File: config.mk
export PLATFORM = ihp-sg13g2
export DESIGN_NAME = img_mem_arbiter
export DESIGN_NICKNAME = d
export VERILOG_FILES = /design/src/rtl/dvi_pkg.sv /design/src/rtl/img_window_decode.sv /design/src/rtl/img_mem_arbiter.sv
export SDC_FILE = /design/constraint.sdc
export NUM_CORES = 1
export LEC_CHECK = 0
export ABC_AREA = 1
export BUFFER_PORTS_ARGS = -buffer_cell sg13g2_buf_4
export CORE_MARGIN = 24
export CORE_UTILIZATION = 51
export DETAILED_ROUTE_END_ITERATION = 8
export PLACE_DENSITY = 0.85
export SLEW_MARGIN = 30
export SYNTH_ARGS = -nofsm -noshare
export SYNTH_HDL_FRONTEND = slang
export SYNTH_HIERARCHICAL = 1
export SYNTH_SLANG_ARGS = --single-unit
File: constraint.sdc
create_clock -name clk_i -period 2.7 [get_ports clk_i]
set_clock_uncertainty 0.2 [all_clocks]
set_input_delay 0.135 -clock clk_i [delete_from_list [all_inputs] [get_ports clk_i]]
set_output_delay 0.135 -clock clk_i [all_outputs]
set_load 0.005 [all_outputs]
File: src/rtl/dvi_pkg.sv
// dvi_pkg: shared DVI/image constants, the image-RAM arbiter state type and
// a saturating increment helper.
//   X_POS_W / Y_POS_W : widths of the timing generator's pixel/line counters
//   IMG_RES           : image edge length in pixels (square image)
//   IMG_ADDR_W        : image RAM address width, {row[7:0], col[7:0]}
//   V_ACTIVE          : first line of vertical blanking
//   WR_CNT_W          : width of the loader write counter
package dvi_pkg;

    localparam int unsigned X_POS_W    = 10;
    localparam int unsigned Y_POS_W    = 10;
    localparam int unsigned IMG_RES    = 256;
    localparam int unsigned IMG_ADDR_W = 16;
    localparam int unsigned V_ACTIVE   = 480;
    localparam int unsigned WR_CNT_W   = 17;

    typedef enum logic [1:0] {
        S_IDLE,
        S_VBLANK,
        S_ACTIVE
    } arb_state_t;

    // +1 when inc is set, sticking at all-ones instead of wrapping.
    function automatic logic [WR_CNT_W-1:0] sat_inc(input logic [WR_CNT_W-1:0] value,
                                                    input logic                inc);
        if (inc && (value != '1)) begin
            return value + WR_CNT_W'(1);
        end
        return value;
    endfunction

endpackage

File: src/rtl/img_window_decode.sv
// img_window_decode: maps the current raster position to the image window
// and to the image RAM read address. Shared with the image generator so
// both sides agree on the exact window bounds.
//   x         in  X_POS_W     current pixel column
//   y         in  Y_POS_W     current pixel line
//   in_window out 1           position lies strictly inside the window
//   rd_addr   out IMG_ADDR_W  {y - IY_OFFSET, x - IX_OFFSET}, low 8 bits each
module img_window_decode
    import dvi_pkg::*;
#(
    parameter int unsigned IX_OFFSET = 20,
    parameter int unsigned IY_OFFSET = 20
) (
    input  logic [X_POS_W-1:0]    x,
    input  logic [Y_POS_W-1:0]    y,
    output logic                  in_window,
    output logic [IMG_ADDR_W-1:0] rd_addr
);

    localparam logic [X_POS_W-1:0] X_LO  = X_POS_W'(IX_OFFSET);
    localparam logic [X_POS_W-1:0] X_HI  = X_POS_W'(IX_OFFSET + IMG_RES);
    localparam logic [Y_POS_W-1:0] Y_LO  = Y_POS_W'(IY_OFFSET);
    localparam logic [Y_POS_W-1:0] Y_HI  = Y_POS_W'(IY_OFFSET + IMG_RES);
    localparam logic [7:0]         X_LO8 = 8'(IX_OFFSET);
    localparam logic [7:0]         Y_LO8 = 8'(IY_OFFSET);

    logic [7:0] col;
    logic [7:0] row;

    assign in_window = (x > X_LO) && (x < X_HI) && (y > Y_LO) && (y < Y_HI);

    // Inside the window both offsets are below 256, so ((y-IY)<<8)+(x-IX)
    // reduces to concatenating the two 8-bit differences.
    assign col     = x[7:0] - X_LO8;
    assign row     = y[7:0] - Y_LO8;
    assign rd_addr = {row, col};

endmodule

File: src/rtl/img_mem_arbiter.sv
// img_mem_arbiter: shares the single-port image RAM between the display
// fetch path (fixed priority, one read per window pixel) and the loader
// write stream (valid/ready). Writes are confined to vertical blanking
// unless TEAR_OK allows free active-video cycles too.
//   clk_i, rst_i              pixel clock, synchronous active-high reset
//   x_i, y_i                  raster position from the timing generator
//   wr_valid_i/addr_i/data_i  loader write request, wr_ready_o accepts
//   mem_we_o/addr_o/wdata_o   RAM port, mem_rdata_i valid 1 cycle later
//   pix_o, pix_valid_o        image pixel to the colour mux, 2-cycle latency
//   wr_cnt_o, commit_o        writes of the last completed period + pulse
module img_mem_arbiter
    import dvi_pkg::*;
#(
    parameter int unsigned IX_OFFSET = 20,
    parameter int unsigned IY_OFFSET = 20,
    parameter int unsigned V_ACTIVE  = dvi_pkg::V_ACTIVE,
    parameter bit          TEAR_OK   = 1'b0
) (
    input  logic                  clk_i,
    input  logic                  rst_i,
    input  logic [X_POS_W-1:0]    x_i,
    input  logic [Y_POS_W-1:0]    y_i,
    input  logic                  wr_valid_i,
    input  logic [IMG_ADDR_W-1:0] wr_addr_i,
    input  logic [7:0]            wr_data_i,
    output logic                  wr_ready_o,
    output logic                  mem_we_o,
    output logic [IMG_ADDR_W-1:0] mem_addr_o,
    output logic [7:0]            mem_wdata_o,
    input  logic [7:0]            mem_rdata_i,
    output logic [7:0]            pix_o,
    output logic                  pix_valid_o,
    output logic [WR_CNT_W-1:0]   wr_cnt_o,
    output logic                  commit_o
);

    localparam logic [Y_POS_W-1:0] V_LIM = Y_POS_W'(V_ACTIVE);

    arb_state_t            state;
    logic [WR_CNT_W-1:0]   wr_count;
    logic [WR_CNT_W-1:0]   next_count;
    logic                  in_window;
    logic [IMG_ADDR_W-1:0] rd_addr;
    logic                  vblank_line;
    logic                  xfer;
    logic                  win_d;

    img_window_decode #(
        .IX_OFFSET(IX_OFFSET),
        .IY_OFFSET(IY_OFFSET)
    ) u_window (
        .x        (x_i),
        .y        (y_i),
        .in_window(in_window),
        .rd_addr  (rd_addr)
    );

    assign vblank_line = (y_i >= V_LIM);

    // The port opens on the first blanking line itself, before the state
    // register has caught up, so IDLE/ACTIVE also accept once y_i reaches
    // V_ACTIVE. VBLANK stays open on the wrap cycle so a last-cycle write
    // lands in the period being reported.
    always_comb begin
        wr_ready_o = 1'b0;
        if (!rst_i && !in_window) begin
            if (vblank_line) begin
                wr_ready_o = 1'b1;
            end else begin
                unique case (state)
                    S_VBLANK: wr_ready_o = 1'b1;
                    S_ACTIVE: wr_ready_o = TEAR_OK;
                    default:  wr_ready_o = 1'b0;
                endcase
            end
        end
    end

    assign xfer       = wr_valid_i && wr_ready_o;
    assign next_count = sat_inc(wr_count, xfer);

    // Display read has absolute priority; idle cycles park the port at 0.
    always_comb begin
        mem_we_o    = 1'b0;
        mem_addr_o  = '0;
        mem_wdata_o = '0;
        if (!rst_i) begin
            if (in_window) begin
                mem_addr_o = rd_addr;
            end else if (xfer) begin
                mem_we_o    = 1'b1;
                mem_addr_o  = wr_addr_i;
                mem_wdata_o = wr_data_i;
            end
        end
    end

    always_ff @(posedge clk_i) begin
        if (rst_i) begin
            state       <= S_IDLE;
            wr_count    <= '0;
            wr_cnt_o    <= '0;
            commit_o    <= 1'b0;
            win_d       <= 1'b0;
            pix_o       <= '0;
            pix_valid_o <= 1'b0;
        end else begin
            // RAM data of the previous window address arrives this cycle.
            win_d       <= in_window;
            pix_valid_o <= win_d;
            if (win_d) begin
                pix_o <= mem_rdata_i;
            end

            commit_o <= 1'b0;
            wr_count <= next_count;
            case (state)
                S_IDLE: begin
                    if (vblank_line) state <= S_VBLANK;
                end
                S_VBLANK: begin
                    if (!vblank_line) begin
                        state    <= S_ACTIVE;
                        wr_cnt_o <= next_count;
                        commit_o <= (next_count != '0);
                        wr_count <= '0;
                    end
                end
                S_ACTIVE: begin
                    if (vblank_line) state <= S_VBLANK;
                end
                default: state <= S_IDLE;
            endcase
        end
    end

endmodule

* Word-level counts from Yosys, hierarchy flattened
Cells that the tools add are included.
** Word-level totals
- Bits in registers :: 47
- Input port bits :: 55
- Output and inout bits :: 53
- Word-level logic and storage cells :: 56
** Cells by class
- Add/subtract/negate cells :: 3
- Magnitude comparators :: 5
- Equality and inequality tests :: 5
- Muxes and demuxes :: 20
- Bitwise logic cells :: 2
- Reduce and logical (&&, ||, !) cells :: 14
** Operators with widths (number)
- 17-bit 2-to-1 mux :: 4
- 16-bit 2-to-1 mux :: 3
- 8-bit 2-to-1 mux :: 3
- 10-bit by 5-bit > comparator with 1-bit output, second input constant :: 2
- 10-bit by 9-bit less-than comparator with 1-bit output, second input constant :: 2
- 17-bit by 1-bit adder with 17-bit output, second input constant :: 1
- 17-bit inequality test, second input constant :: 1
- 17-bit nonzero test :: 1
- 8-bit by 5-bit subtractor with 8-bit output, second input constant :: 2
- 10-bit by 9-bit greater-or-equal comparator with 1-bit output, second input constant :: 1
- 1-bit 2-to-1 mux :: 7
- 1-bit logical AND :: 6
- 2-bit 2-to-1 mux :: 2
- 2-bit case mux with 2 select lines :: 1
- 2-bit AND reduction :: 2
- 3-bit OR reduction :: 1
- 2-bit by 1-bit equality test with 1-bit output, second input constant :: 1
- 2-bit equality test, second input constant :: 1
- 1-bit logical NOT :: 2
- 2-bit logical NOT :: 1
- 2-bit by 1-bit inequality test with 1-bit output, second input constant :: 1
- 2-bit inequality test, second input constant :: 1
- 1-bit inverter :: 2
- 2-bit OR reduction :: 1

* Logic depth before layout (Yosys ltp)
Gate-level depths: netlist (run 1).
- Depth in word-level cells :: 13
- Mapped depth :: 23
- Mapped depth without buffers :: 22

* Hierarchy
Netlist (run 1), hierarchy kept.
** By module, submodules not included
- img_mem_arbiter :: instances 1, cells an instance 291, area an instance 4364.8 µm², sequential area each 2302.5 µm²
- img_window_decode :: instances 1, cells an instance 57, area an instance 513.5 µm², sequential area each 0.0 µm²

* Worst setup path before layout (run 1)
OpenSTA, ideal clock, no wires.
- Path type :: input to register
- Start :: in x_i[4]
- End :: reg commit_o
- Library setup time :: 0.118 ns
- Data arrival time :: 1.598 ns
- Data required time :: 2.382 ns
- Slack :: 0.784 ns
- Stages on the path :: 20
- Buffers on the path :: 2
- Path through :: inv_1 nor2_1 nand3_1 nand2_1 nand2_2 nand2_2 nor2_2 buf_4 nor2_1 nand3_1 buf_4 nor3_2 nand3b_1 nor2b_2 xnor2_1 nand2_1 nor2_1 nand3_1 nor3_2 nor2b_1
** Between the ends
- Cells in the longest elaborated chain, start to end :: 12
- Elaborated cells on any way between the ends :: 13
- Those cells by class :: order compare: 2; mux: 3; reduce/logical: 8
** Ends and longest elaborated chain
- from (decl) :: line img_mem_arbiter.sv:21 : input logic [X_POS_W-1:0] x_i,
- 10-bit by 5-bit > comparator with 1-bit output or 10-bit by 9-bit less-than comparator with 1-bit output (tied branches) :: line img_window_decode.sv:30 : assign in_window = (x > X_LO) && (x < X_HI) && (y > Y_LO) && (y < Y_HI);
- 1-bit logical AND (*) (3 in a row) :: line img_window_decode.sv:30
- named net in_window :: line img_mem_arbiter.sv:42 : logic in_window;
- 1-bit logical NOT (*) :: line img_mem_arbiter.sv:66 : if (!rst_i && !in_window) begin
- 1-bit logical AND (*) :: line img_mem_arbiter.sv:66
- 1-bit 2-to-1 mux (*) :: line img_mem_arbiter.sv:66
- 1-bit logical AND (*) :: line img_mem_arbiter.sv:79 : assign xfer = wr_valid_i && wr_ready_o;
- 1-bit logical AND (*) :: line dvi_pkg.sv:26 : if (inc && (value != '1)) begin
- 1-bit 2-to-1 mux (*) :: line dvi_pkg.sv:26
- 17-bit 2-to-1 mux (*) :: line dvi_pkg.sv:29 : return value;
- 17-bit nonzero test (*) :: line img_mem_arbiter.sv:125 : commit_o <= (next_count != '0);
- to (signal assigned) :: line img_mem_arbiter.sv:125
- to (decl) :: line img_mem_arbiter.sv:34 : output logic commit_o
The timed path passes the listed nets; every way through them passes the cells marked *.
A chain may end at the register's enable or synchronous reset.

* Worst setup path in the final report (run 1)
- Start :: in y_i[5]
- End :: reg commit_o
** Between the ends
- Cells in the longest elaborated chain, start to end :: 11
- Elaborated cells on any way between the ends :: 15
- Those cells by class :: order compare: 3; mux: 4; reduce/logical: 8
** Ends and longest elaborated chain
- from (decl) :: line img_mem_arbiter.sv:22 : input logic [Y_POS_W-1:0] y_i,
- 10-bit by 5-bit > comparator with 1-bit output :: line img_window_decode.sv:30
- 1-bit logical AND :: line img_window_decode.sv:30
- 1-bit logical AND (*) :: line img_window_decode.sv:30
- named net in_window :: line img_mem_arbiter.sv:42
- 1-bit logical NOT (*) :: line img_mem_arbiter.sv:66
- 1-bit logical AND (*) :: line img_mem_arbiter.sv:66
- 1-bit 2-to-1 mux (*) :: line img_mem_arbiter.sv:66
- 1-bit logical AND (*) :: line img_mem_arbiter.sv:79
- 1-bit logical AND (*) :: line dvi_pkg.sv:26
- 1-bit 2-to-1 mux (*) :: line dvi_pkg.sv:26
- 17-bit 2-to-1 mux (*) :: line dvi_pkg.sv:29
- 17-bit nonzero test (*) :: line img_mem_arbiter.sv:125
Marked as above.

==> results.md, run 1 <==
- Run status: finished clean
- Critical path type: primary input to flop
- #FFs+latches synth: 47
- IO Pins: roughly 110
- Wire length on Metal3: 5180 um
- Die width: 145.8 um
- Most frequent cells in the layout: buf_4, nor2_1, nand2_1, dfrbpq_1, tiehi
- Placed cells: approximately 500
- Inserted Clock Buffers: 9
- Internal power: ~1.2 mW
- Antenna cell count: 0
- Clock transition at the registers of the reported paths: 0.05 ns
- Number of tap instances: 0
- # DRC: 0
- Port Buf Inserts: 107
- Comb pwr share: 11.6%
- Compound-Gate Fraction of Synth Area: about an eighth
- LEAKAGE: about 180 nW
- Mux cell area share after synthesis: 0%
- Most common cell after layout, fill and taps aside: buf_4
- Startpoint Class: primary input
- Synth Area per Inst: 14.02 um^2
- Largest net degree at the start of global routing: 9
- Crit. End Element: flop
- FF-to-FF setup slack: between 0.7 and 0.8 ns
- Initial Util: roughly 53%
- Rel. slew slack: 87.15%
- Area leader, netlist: dfrbpq_1
- Max Buffers Root-to-Sink: 2
- Cell area power density: 195.3 mW/mm^2
- Unrepaired setup endpoints after global routing: no
- Share of layout cells above drive strength 1: about a quarter
- Total die area: 0.02126 mm^2
- Sequential share of the synthesized area: 47.20%
- Initial antenna violation count: 0
- Routed wl Metal4: 248 um
- Hpwl dp: ~10,000 um
- First-pass GRT wire length: 18,470 um
- WL final: about 12,000 um
- Max Fanout on Critical Path: 5
- Drt wl/cell: 22.98 um
- Iter 0 DRT Violations: 184
- Max-fanout violation count: 0
- Core Region: 0.009208 mm^2
- Postcts setup bufs: 0
- Vias in the first global route: 2,677
- Synth area leaders: dfrbpq_1, nor2_1, nand2_1, o21ai_1, inv_1
- Nets: 577
- Netlist Area Pre-Place: 0.004879 mm^2
- CTS tree: built
- Worst IR drop on VDD: 3515 uV
- GRT Total Usage: 7.781%
- Worst EP arrival: 1.91 ns
- Syn-to-layout area delta: 44.51%
- Vias per inst: 5.117
- Finish-stage setup viols: 0
- Root buffer cell: buf_4
- Simple-gate share of the synthesized area: 29.83%
- HP Class: primary input to flop
- Total Power: 1.377 mW
- DIE HEIGHT: 145.8 um
- Syn Inst Count: 348
- Largest family of logic cells by synthesized area: simple AND/OR/NAND/NOR gates
- Final Hold Fails: 0
- GP Congestion: 0.6176
- Flop pwr share: slightly below 70%
- Wl on Metal2: approximately 6500 um
- Worst endpoint required time: 2.61 ns
- Drt first pass iters: 4
- Worst slew pin tran: 0.3221 ns
- CTS sink count: 47
- Xor and xnor area share after synthesis: about 3.9%
- Area share of the largest cell type after synthesis: 47.20%
- Clock power share: 19.4%
- # rows: 25
- Synth unique cells: 25
- Psw: about 0.22 mW
- Fill cells: 450
- GRT overflow: 0
- Routed vias: 2,666
- Worst skew pair latency: between 0.2 and 0.25 ns
- Setup TNS Final: 0 ns
- Max Transition Viols Final: 0
- Final period utilization: around 74%
- Detail Route Antenna Nets: 0
- F_max: ~500 MHz
- Max Cap Violations: 0
- H-tree levels: 3
- Switching Share: between 15 and 20%
- Fin cells: 521
- Period minus WS final: 2.002 ns
- Yosys Warn Count: 4
[Yosys cell counts (all sizes together)]
master,count
and2,1
nand2b,7
nor3,8
nor2,63
nand2,61
a22oi,16
nor4,1
a21o,2
a21oi,17
nand3b,1
dfrbpq,47
inv,36
o21ai,27
tiehi,1
buf,16
xor2,3
nor2b,15
nand4,4
xnor2,10
nand3,12
[power groups by stage]
stage	sequential, mW	combinational [mW]	clock [mW]
floorplan	0.962	0.0655	0
global placement	0.962	0.145	0
detailed placement	0.962	0.149	0
CTS	0.950	0.159	0.275
global route	0.949	0.177	0.301
finish	0.950	0.160	0.267
[sequential cells by signal (all words and copies together), names as in the netlist]
name         cells
state            2
wr_cnt_o        17
commit_o         1
wr_count        17
pix_o            8
pix_valid_o      1
win_d            1
[worst max-delay path, cell delays in order]
cell and delay (ns):
buf_4 0.07, nor2_1 0.09, nand2_1 0.07, nor2b_1 0.07
nand2_1 0.07, nand3_1 0.06, nor2_2 0.05, nor2_1 0.09
nand3_1 0.20, nor3_2 0.17, nand3b_1 0.21, nand2_1 0.16
nand2_1 0.08, nor2_1 0.06, nand2_1 0.05, nor2_1 0.06
nand3_1 0.08, nor3_2 0.09, nor2b_1 0.04
[cells by family after synthesis]
group | after synthesis
flops | 47
xor+xnor | 13
simple gates | 173
other cells | 1
compound gates | 62
buf+inv | 52
[layout make-up]
type / count / area, um^2 / area share (%)
sequential: 47 / 2302 / 32.66
clock inverter: 1 / 5.443 / 0.07720
timing repair buffer: 133 / 1833 / 25.99
tie: 47 / 341.1 / 4.838
inverter: 36 / 196.0 / 2.779
clock buffer: 9 / 130.6 / 1.853
multi-input combinational: 248 / 2243 / 31.81
[worst paths after layout]
path	start	to	cells after the start
worst min register to register	wr_cnt_o[2]	wr_cnt_o[2]	2
worst max register to register	wr_count[1]	commit_o	17
worst max-delay path	y_i[5]	commit_o	19
worst min-delay path	y_i[9]	state[1]	5
[per-layer routing]
| layer | track usage (%) | share of wire (%) | vias to the layer above |
|---|---|---|---|
| Metal1 | - | - | 1455 |
| Metal2 | 20.34 | 55 | 1162 |
| Metal3 | 11.77 | 43 | 49 |
| Metal4 | 0 | 2.1 | 0 |
| Metal5 | 0 | 0 | - |
[through the flow]
step                utilization, %  setup WS (ns)  area (um^2)  hold WS, ns
finish                       76.57         0.6982         7051      0.01126
global route                 76.57         0.4640         7051      0.01918
CTS                          76.57         0.7354         7051     0.004318
detailed placement           73.32         0.4957         6751      0.08526
global placement             73.32         0.5554         6751      0.08394
floorplan                        -         0.7837         5213      0.03441
[repair_timing]
| action | in CTS | in global routing |
|---|---|---|
| hold endpoints to repair | 11 | 0 |
| hold buffers | 10 | 0 |
| resized for setup | 0 | 0 |
Note: power is estimated with default switching activity, not from simulation.
==> run 2: changes to the inputs <==
--- a/config.mk
+++ b/config.mk
@@ -8,9 +8,9 @@
 export ABC_AREA = 1
 export BUFFER_PORTS_ARGS = -buffer_cell sg13g2_buf_4
 export CORE_MARGIN = 24
-export CORE_UTILIZATION = 51
+export CORE_UTILIZATION = 46
 export DETAILED_ROUTE_END_ITERATION = 8
-export PLACE_DENSITY = 0.85
+export PLACE_DENSITY = 0.81
 export SLEW_MARGIN = 30
 export SYNTH_ARGS = -nofsm -noshare
 export SYNTH_HDL_FRONTEND = slang
==> constraint.sdc (replaced) <==
create_clock -name clk_i -period 1.7 [get_ports clk_i]
set_clock_uncertainty 0.2 [all_clocks]
set_input_delay 0.085 -clock clk_i [delete_from_list [all_inputs] [get_ports clk_i]]
set_output_delay 0.085 -clock clk_i [all_outputs]
set_load 0.005 [all_outputs]
==> run 2 against run 1 <==
Against the previous run:
- the flow now finishes with violations (negative setup slack)
- clock power is 59% higher
- cell count grew 20%
- register-to-register slack worse by 0.99 ns
- non-clock buffer count rose by 106
- total power increased by 62%
==> results.md, run 2 (synthesized netlist as in run 1, its figures left out) <==
- Run status: finished, violations left
- Failing checks: negative setup slack
- Final period utilization: 111.9%
- Share of layout cells above drive strength 1: 29.51%
- GRT overflow: 0
- WP buf/inv: 3
- # DRC: 0
- Rel. slew slack: 92.05%
- Core Region: 0.01010 mm^2
- Die width: 151.0 um
- WL final: 14,120 um
- CTS tree: built
- Root buffer cell: buf_4
- Max Cap Violations: 0
- Most frequent cells in the layout: buf_4, buf_1, tiehi, nor2_1
- Largest net degree at the start of global routing: 9
- Total Power: ~2.2 mW
- Psw: around 0.37 mW
- Worst slew pin tran: 0.1993 ns
- Critical path cell sequence: inv_2, nor2_2, inv_2, nand2_2, nand3_1, nor3_2, nand3_1, buf_1, nand2_2, nand3_1, nor2_1, nand2_1, nor2_2, nand3_1, nor3_2, nor2b_1
- Initial antenna violation count: 0
- Final Hold Fails: 0
- CP most frequent cell: nand3_1
- Setup TNS Final: -0.7079 ns
- LEAKAGE: 196.9 nW
- Worst setup margin: -0.2031 ns
- Largest regs: wr_cnt_o (17), wr_count (17), pix_o (8)
- Switching Share: 16.43%
- Drt wl/cell: 22.52 um
- Clock power share: 19.0%
- Unrepaired setup endpoints after global routing: yes
- Slowest-stage cell, CP: dfrbpq_2
- Most common cell after layout, fill and taps aside: buf_4
- CP delay by family, top: simple AND/OR/NAND/NOR gates
- Max Buffers Root-to-Sink: 2
- HP Class: flop to flop
- Number of tap instances: 0
- Worst endpoint required time: about 1.6 ns
- Fin cells: 627
- Max Fanout on Critical Path: 3
- Port Buf Inserts: 107
- DIE HEIGHT: ~150 um
- Initial Util: 48.33%
- Finish-stage setup viols: 13
- Max-fanout violation count: 0
- Syn-to-layout area delta: 63.82%
- Total die area: about 0.023 mm^2
- Iter 0 DRT Violations: 157
- Flop pwr share: 67.6%
- CTS sink count: 47
- Crit. End Element: flop
- Minimum hold slack: 0.07336 ns
- Detail Route Antenna Nets: 0
- H-tree levels: 3
- Placed cells: 584
- Nets: around 680
- # rows: 26
- Hpwl dp: around 11,000 um
- F_max: 525.5 MHz
- Critical path type: flop to flop
- Worst IR drop on VDD: roughly 10,000 uV
- Inserted Clock Buffers: 9
- IO Pins: approximately 110
- Antenna cell count: 0
- Routed vias: 3,126
- Cell area power density: 279.3 mW/mm^2
- Drt first pass iters: 4
- Internal power: ~1.9 mW
- Vias in the first global route: 3,130
- Startpoint Class: flop
- Clock transition at the registers of the reported paths: roughly 0.05 ns
- First-pass GRT wire length: 20,170 um
- CP max stage delay: 0.19 ns
- GRT Total Usage: 7.970%
- Vias per inst: 4.986
- Worst EP arrival: 1.82 ns
- Period minus WS final: around 1.9 ns
- GP Congestion: 0.5905
- Worst skew pair latency: 0.23 ns
- Max Transition Viols Final: 0
- Comb pwr share: between 10% and 20%
-- run 2: cell count changes in the layout (fill, tap and decap cells not counted), sizes merged --
cell,before,now
buf,132,238
-- run 2: metrics by stage --
| stage | setup slack, ns | cell area, um^2 | util (%) |
|---|---|---|---|
| detailed placement | -0.2962 | 7379 | 73.09 |
| global route | -0.3490 | 7992 | 79.17 |
| finish | -0.2031 | 7992 | 79.17 |
| CTS | -0.04609 | 7773 | 77.00 |
| floorplan | -0.1484 | 5242 | - |
| global placement | -0.2445 | 7379 | 73.09 |
-- run 2: worst paths after layout --
kind                               start  endpoint  slack (ns)  cells after the start
worst max register to register  state[0]  commit_o       -0.20                     16
worst max-delay path            state[0]  commit_o       -0.20                     16
worst min register to register     win_d  pix_o[2]        0.07                      1
worst min-delay path               win_d  pix_o[2]        0.07                      1
-- run 2: worst reg2reg max path: stages (launching register included) --
cell	delay [ns]
dfrbpq_2	0.19
inv_2	0.03
nor2_2	0.09
inv_2	0.06
nand2_2	0.04
nand3_1	0.13
nor3_2	0.11
nand3_1	0.19
buf_1	0.13
nand2_2	0.04
nand3_1	0.10
nor2_1	0.10
nand2_1	0.08
nor2_2	0.08
nand3_1	0.10
nor3_2	0.10
nor2b_1	0.04
-- run 2: area by class of cell --
type	count	area, um^2
sequential	47	2310
tie	47	341.1
timing repair buffer	239	2638
clock buffer	9	130.6
multi-input combinational	248	2357
inverter	36	210.5
clock inverter	1	5.443
fill	430	2103
-- run 2: timing repair --
item | CTS | global route
setup endpoints to repair | 2 | 32
resized for setup | 10 | 32
pin swaps | 13 | 34
endpoints found under the hold margin | 12 | 0
hold buffers | 10 | 0
setup buffers | 8 | 21
-- run 2: layer usage --
metal   routed length (um)  GRT usage, %  vias up  share of wire (%)
Metal1                   -             -     1669                  -
Metal2                7854         21.29     1362                 56
Metal3                5603         11.56       95                 40
Metal4                 665        0.2051        0                4.7
Metal5                   0             0        -                  0
-- run 2: power by group through the flow --
stage	Sequential, mW	Combinational (mW)	Clock (mW)
detailed placement	1.53	0.266	0
global placement	1.53	0.258	0
global route	1.51	0.327	0.479
finish	1.51	0.300	0.424
CTS	1.51	0.284	0.433
floorplan	1.53	0.106	0
==> run 3: changes to the inputs <==
--- a/config.mk
+++ b/config.mk
@@ -8,9 +8,9 @@
 export ABC_AREA = 1
 export BUFFER_PORTS_ARGS = -buffer_cell sg13g2_buf_4
 export CORE_MARGIN = 24
-export CORE_UTILIZATION = 46
+export CORE_UTILIZATION = 55
 export DETAILED_ROUTE_END_ITERATION = 8
-export PLACE_DENSITY = 0.81
+export PLACE_DENSITY = 0.9
 export SLEW_MARGIN = 30
 export SYNTH_ARGS = -nofsm -noshare
 export SYNTH_HDL_FRONTEND = slang
==> constraint.sdc (replaced) <==
create_clock -name clk_i -period 2.2 [get_ports clk_i]
set_clock_uncertainty 0.2 [all_clocks]
set_input_delay 0.11 -clock clk_i [delete_from_list [all_inputs] [get_ports clk_i]]
set_output_delay 0.11 -clock clk_i [all_outputs]
set_load 0.005 [all_outputs]
==> run 3 against run 2 <==
Against the previous run:
- clock-buffer cell count did not move
- via count decreased by 10%
- clock power down 23%
- total power fell by 24%
- the run now ends clean
- design area shrank 11%
- sequential share of layout area grew 3.5 points
- flip-flop and latch count unchanged
- critical path depth is the same
- global-route usage rose by 0.76 points
- critical path type is now primary input to flop
- hold slack worse by 0.047 ns
==> results.md, run 3 (synthesized netlist as in run 1, its figures left out) <==
- HP Class: primary input to flop
- Crit. End Element: flop
- Placed cells: 503
- Initial antenna violation count: 0
- Iter 0 DRT Violations: roughly 160
- Vias per inst: 5.329
- CP max stage delay: 0.37 ns
- Max Fanout on Critical Path: 4
- Most frequent cells in the layout: buf_4, nor2_1, nand2_1, dfrbpq_1, tiehi
- Max Buffers Root-to-Sink: 2
- Period minus WS final: 2.091 ns
- Most common cell after layout, fill and taps aside: buf_4
- Hold Path Stages: 5
- Worst slew pin tran: 0.2171 ns
- Wire length on Metal3: 5127 um
- Detail Route Antenna Nets: 0
- Max Cap Violations: 0
- Vias in the first global route: 2,841
- Startpoint Class: primary input
- # rows: 24
- Antenna cell count: 0
- H-tree levels: 3
- Total die area: 0.02022 mm^2
- Die width: roughly 140 um
- Max-fanout violation count: 0
- Max Transition Viols Final: 0
- Drt wl/cell: 24.26 um
- R2R depth: 17
- First-pass GRT wire length: 19,390 um
- Worst EP arrival: roughly 2.0 ns
- Area after DPL: 0.006766 mm^2
- Nets: between 500 and 600
- Share of layout cells above drive strength 1: 26.43%
- Largest net degree at the start of global routing: 9
- Worst endpoint required time: 2.12 ns
- Inserted Clock Buffers: 9
- Slowest-stage cell, CP: dlygate4sd3_1
- Critical path cell sequence: buf_4, dlygate4sd3_1, nand2_2, nor2_2, nor2b_2, nand2_2, nand3_1, nor3_2, nand3b_1, nor2b_2, xnor2_1, nand2_1, nor2_1, nand3_1, nor3_2, nor2b_1
- Run status: finished clean
- Hpwl dp: 10,660 um
- Core Region: 0.008535 mm^2
- Finish-stage setup viols: 0
- Final instance area: about 0.0071 mm^2
- Initial Util: 57.16%
- DIE HEIGHT: between 100 and 150 um
- Final Hold Fails: 0
- Port Buf Inserts: approximately 110
- Cell area power density: 238.3 mW/mm^2
- LEAKAGE: 148.5 nW
- F_max: 478.2 MHz
- Fin cells: 526
- CTS tree: built
- GP Congestion: between 0.5 and 0.6
- GRT Total Usage: 8.731%
- Worst skew pair latency: 0.23 ns
- Critical path type: primary input to flop
- Unrepaired setup endpoints after global routing: no
- # DRC: 0
- Clock transition at the registers of the reported paths: 0.04 ns
- GRT overflow: 0
- Root buffer cell: buf_4
- Drt first pass iters: 4
- Fill cells: 331
- Routed vias: 2,803
- WL final: 12,760 um
- Number of tap instances: 0
- Worst IR drop on VDD: around 2700 uV
- Final period utilization: a little over nine tenths
- Largest regs: wr_cnt_o (17), wr_count (17), pix_o (8)
- CTS sink count: 47
- Routed wl Metal4: 488 um
- Syn-to-layout area delta: 45.63%
- IO Pins: 108
- Rel. slew slack: 91.34%
- Wl on Metal2: 7122 um
run 3: cell types whose count changed in the layout (fill, tap and decap cells not counted), sizes merged:
| cell | previous run | this run |
|---|---|---|
| buf | 238 | 135 |
| dlygate4sd3 | 10 | 12 |
run 3: metal layers:
layer	vias up	part of all wire (%)	global-route usage, %
Metal5	-	0.19	0
Metal3	96	40	12.18
Metal1	1470	-	-
Metal4	8	3.8	0.3235
Metal2	1229	56	23.87
run 3: path summary, 6_finish.rpt:
| kind | slack, ns | end | start |
|---|---|---|---|
| worst max-delay path | 0.11 | commit_o | y_i[7] |
| worst min-delay path | 0.03 | state[1] | y_i[9] |
| worst max register to register | 0.23 | commit_o | wr_count[1] |
| worst min register to register | 0.10 | wr_cnt_o[2] | wr_cnt_o[2] |
run 3: layout make-up:
class,instances,area [um^2],share of cell area [%]
Multi-Input combinational cell,248,2243,31.56
Tie cell,47,341.1,4.801
Clock buffer,9,130.6,1.839
Sequential cell,47,2302,32.41
Inverter,36,196.0,2.758
Clock inverter,1,5.443,0.07661
Timing Repair Buffer,138,1887,26.56
run 3: report_power, final:
part	switching, mW	internal [mW]
Sequential	0.00398	1.16
Clock	0.173	0.152
Combinational	0.0936	0.108
Total	0.271	1.42
run 3: repair_timing:
| item | 4_1_cts | 5_1_grt |
|---|---|---|
| hold buffers | 12 | 0 |
| setup buffers | 0 | 1 |
| gates resized for setup | 0 | 0 |
| endpoints found under the setup margin | 0 | 1 |
| endpoints found under the hold margin | 11 | 0 |
run 3: through the flow:
stage	hold slack [ns]	worst slack, ns	power, mW	TNS (ns)	util [%]
after floorplan	0.009408	0.3087	1.260	0	-
after global placement	0.07357	0.08939	1.359	0	79.27
after detailed placement	0.07794	-0.03034	1.365	-0.03034	79.27
after CTS	0.01351	0.1738	1.697	0	83.16
after global routing	0.02076	0.02214	1.750	0	83.25
final	0.02613	0.1090	1.693	0	83.25
run 3: critical path: cells and delay by family:
family                    cells  cell delay (ns)
and+or+nand+nor              13             1.28
buffers and inverters         2             0.44
xor gates and xnor gates      1             0.16
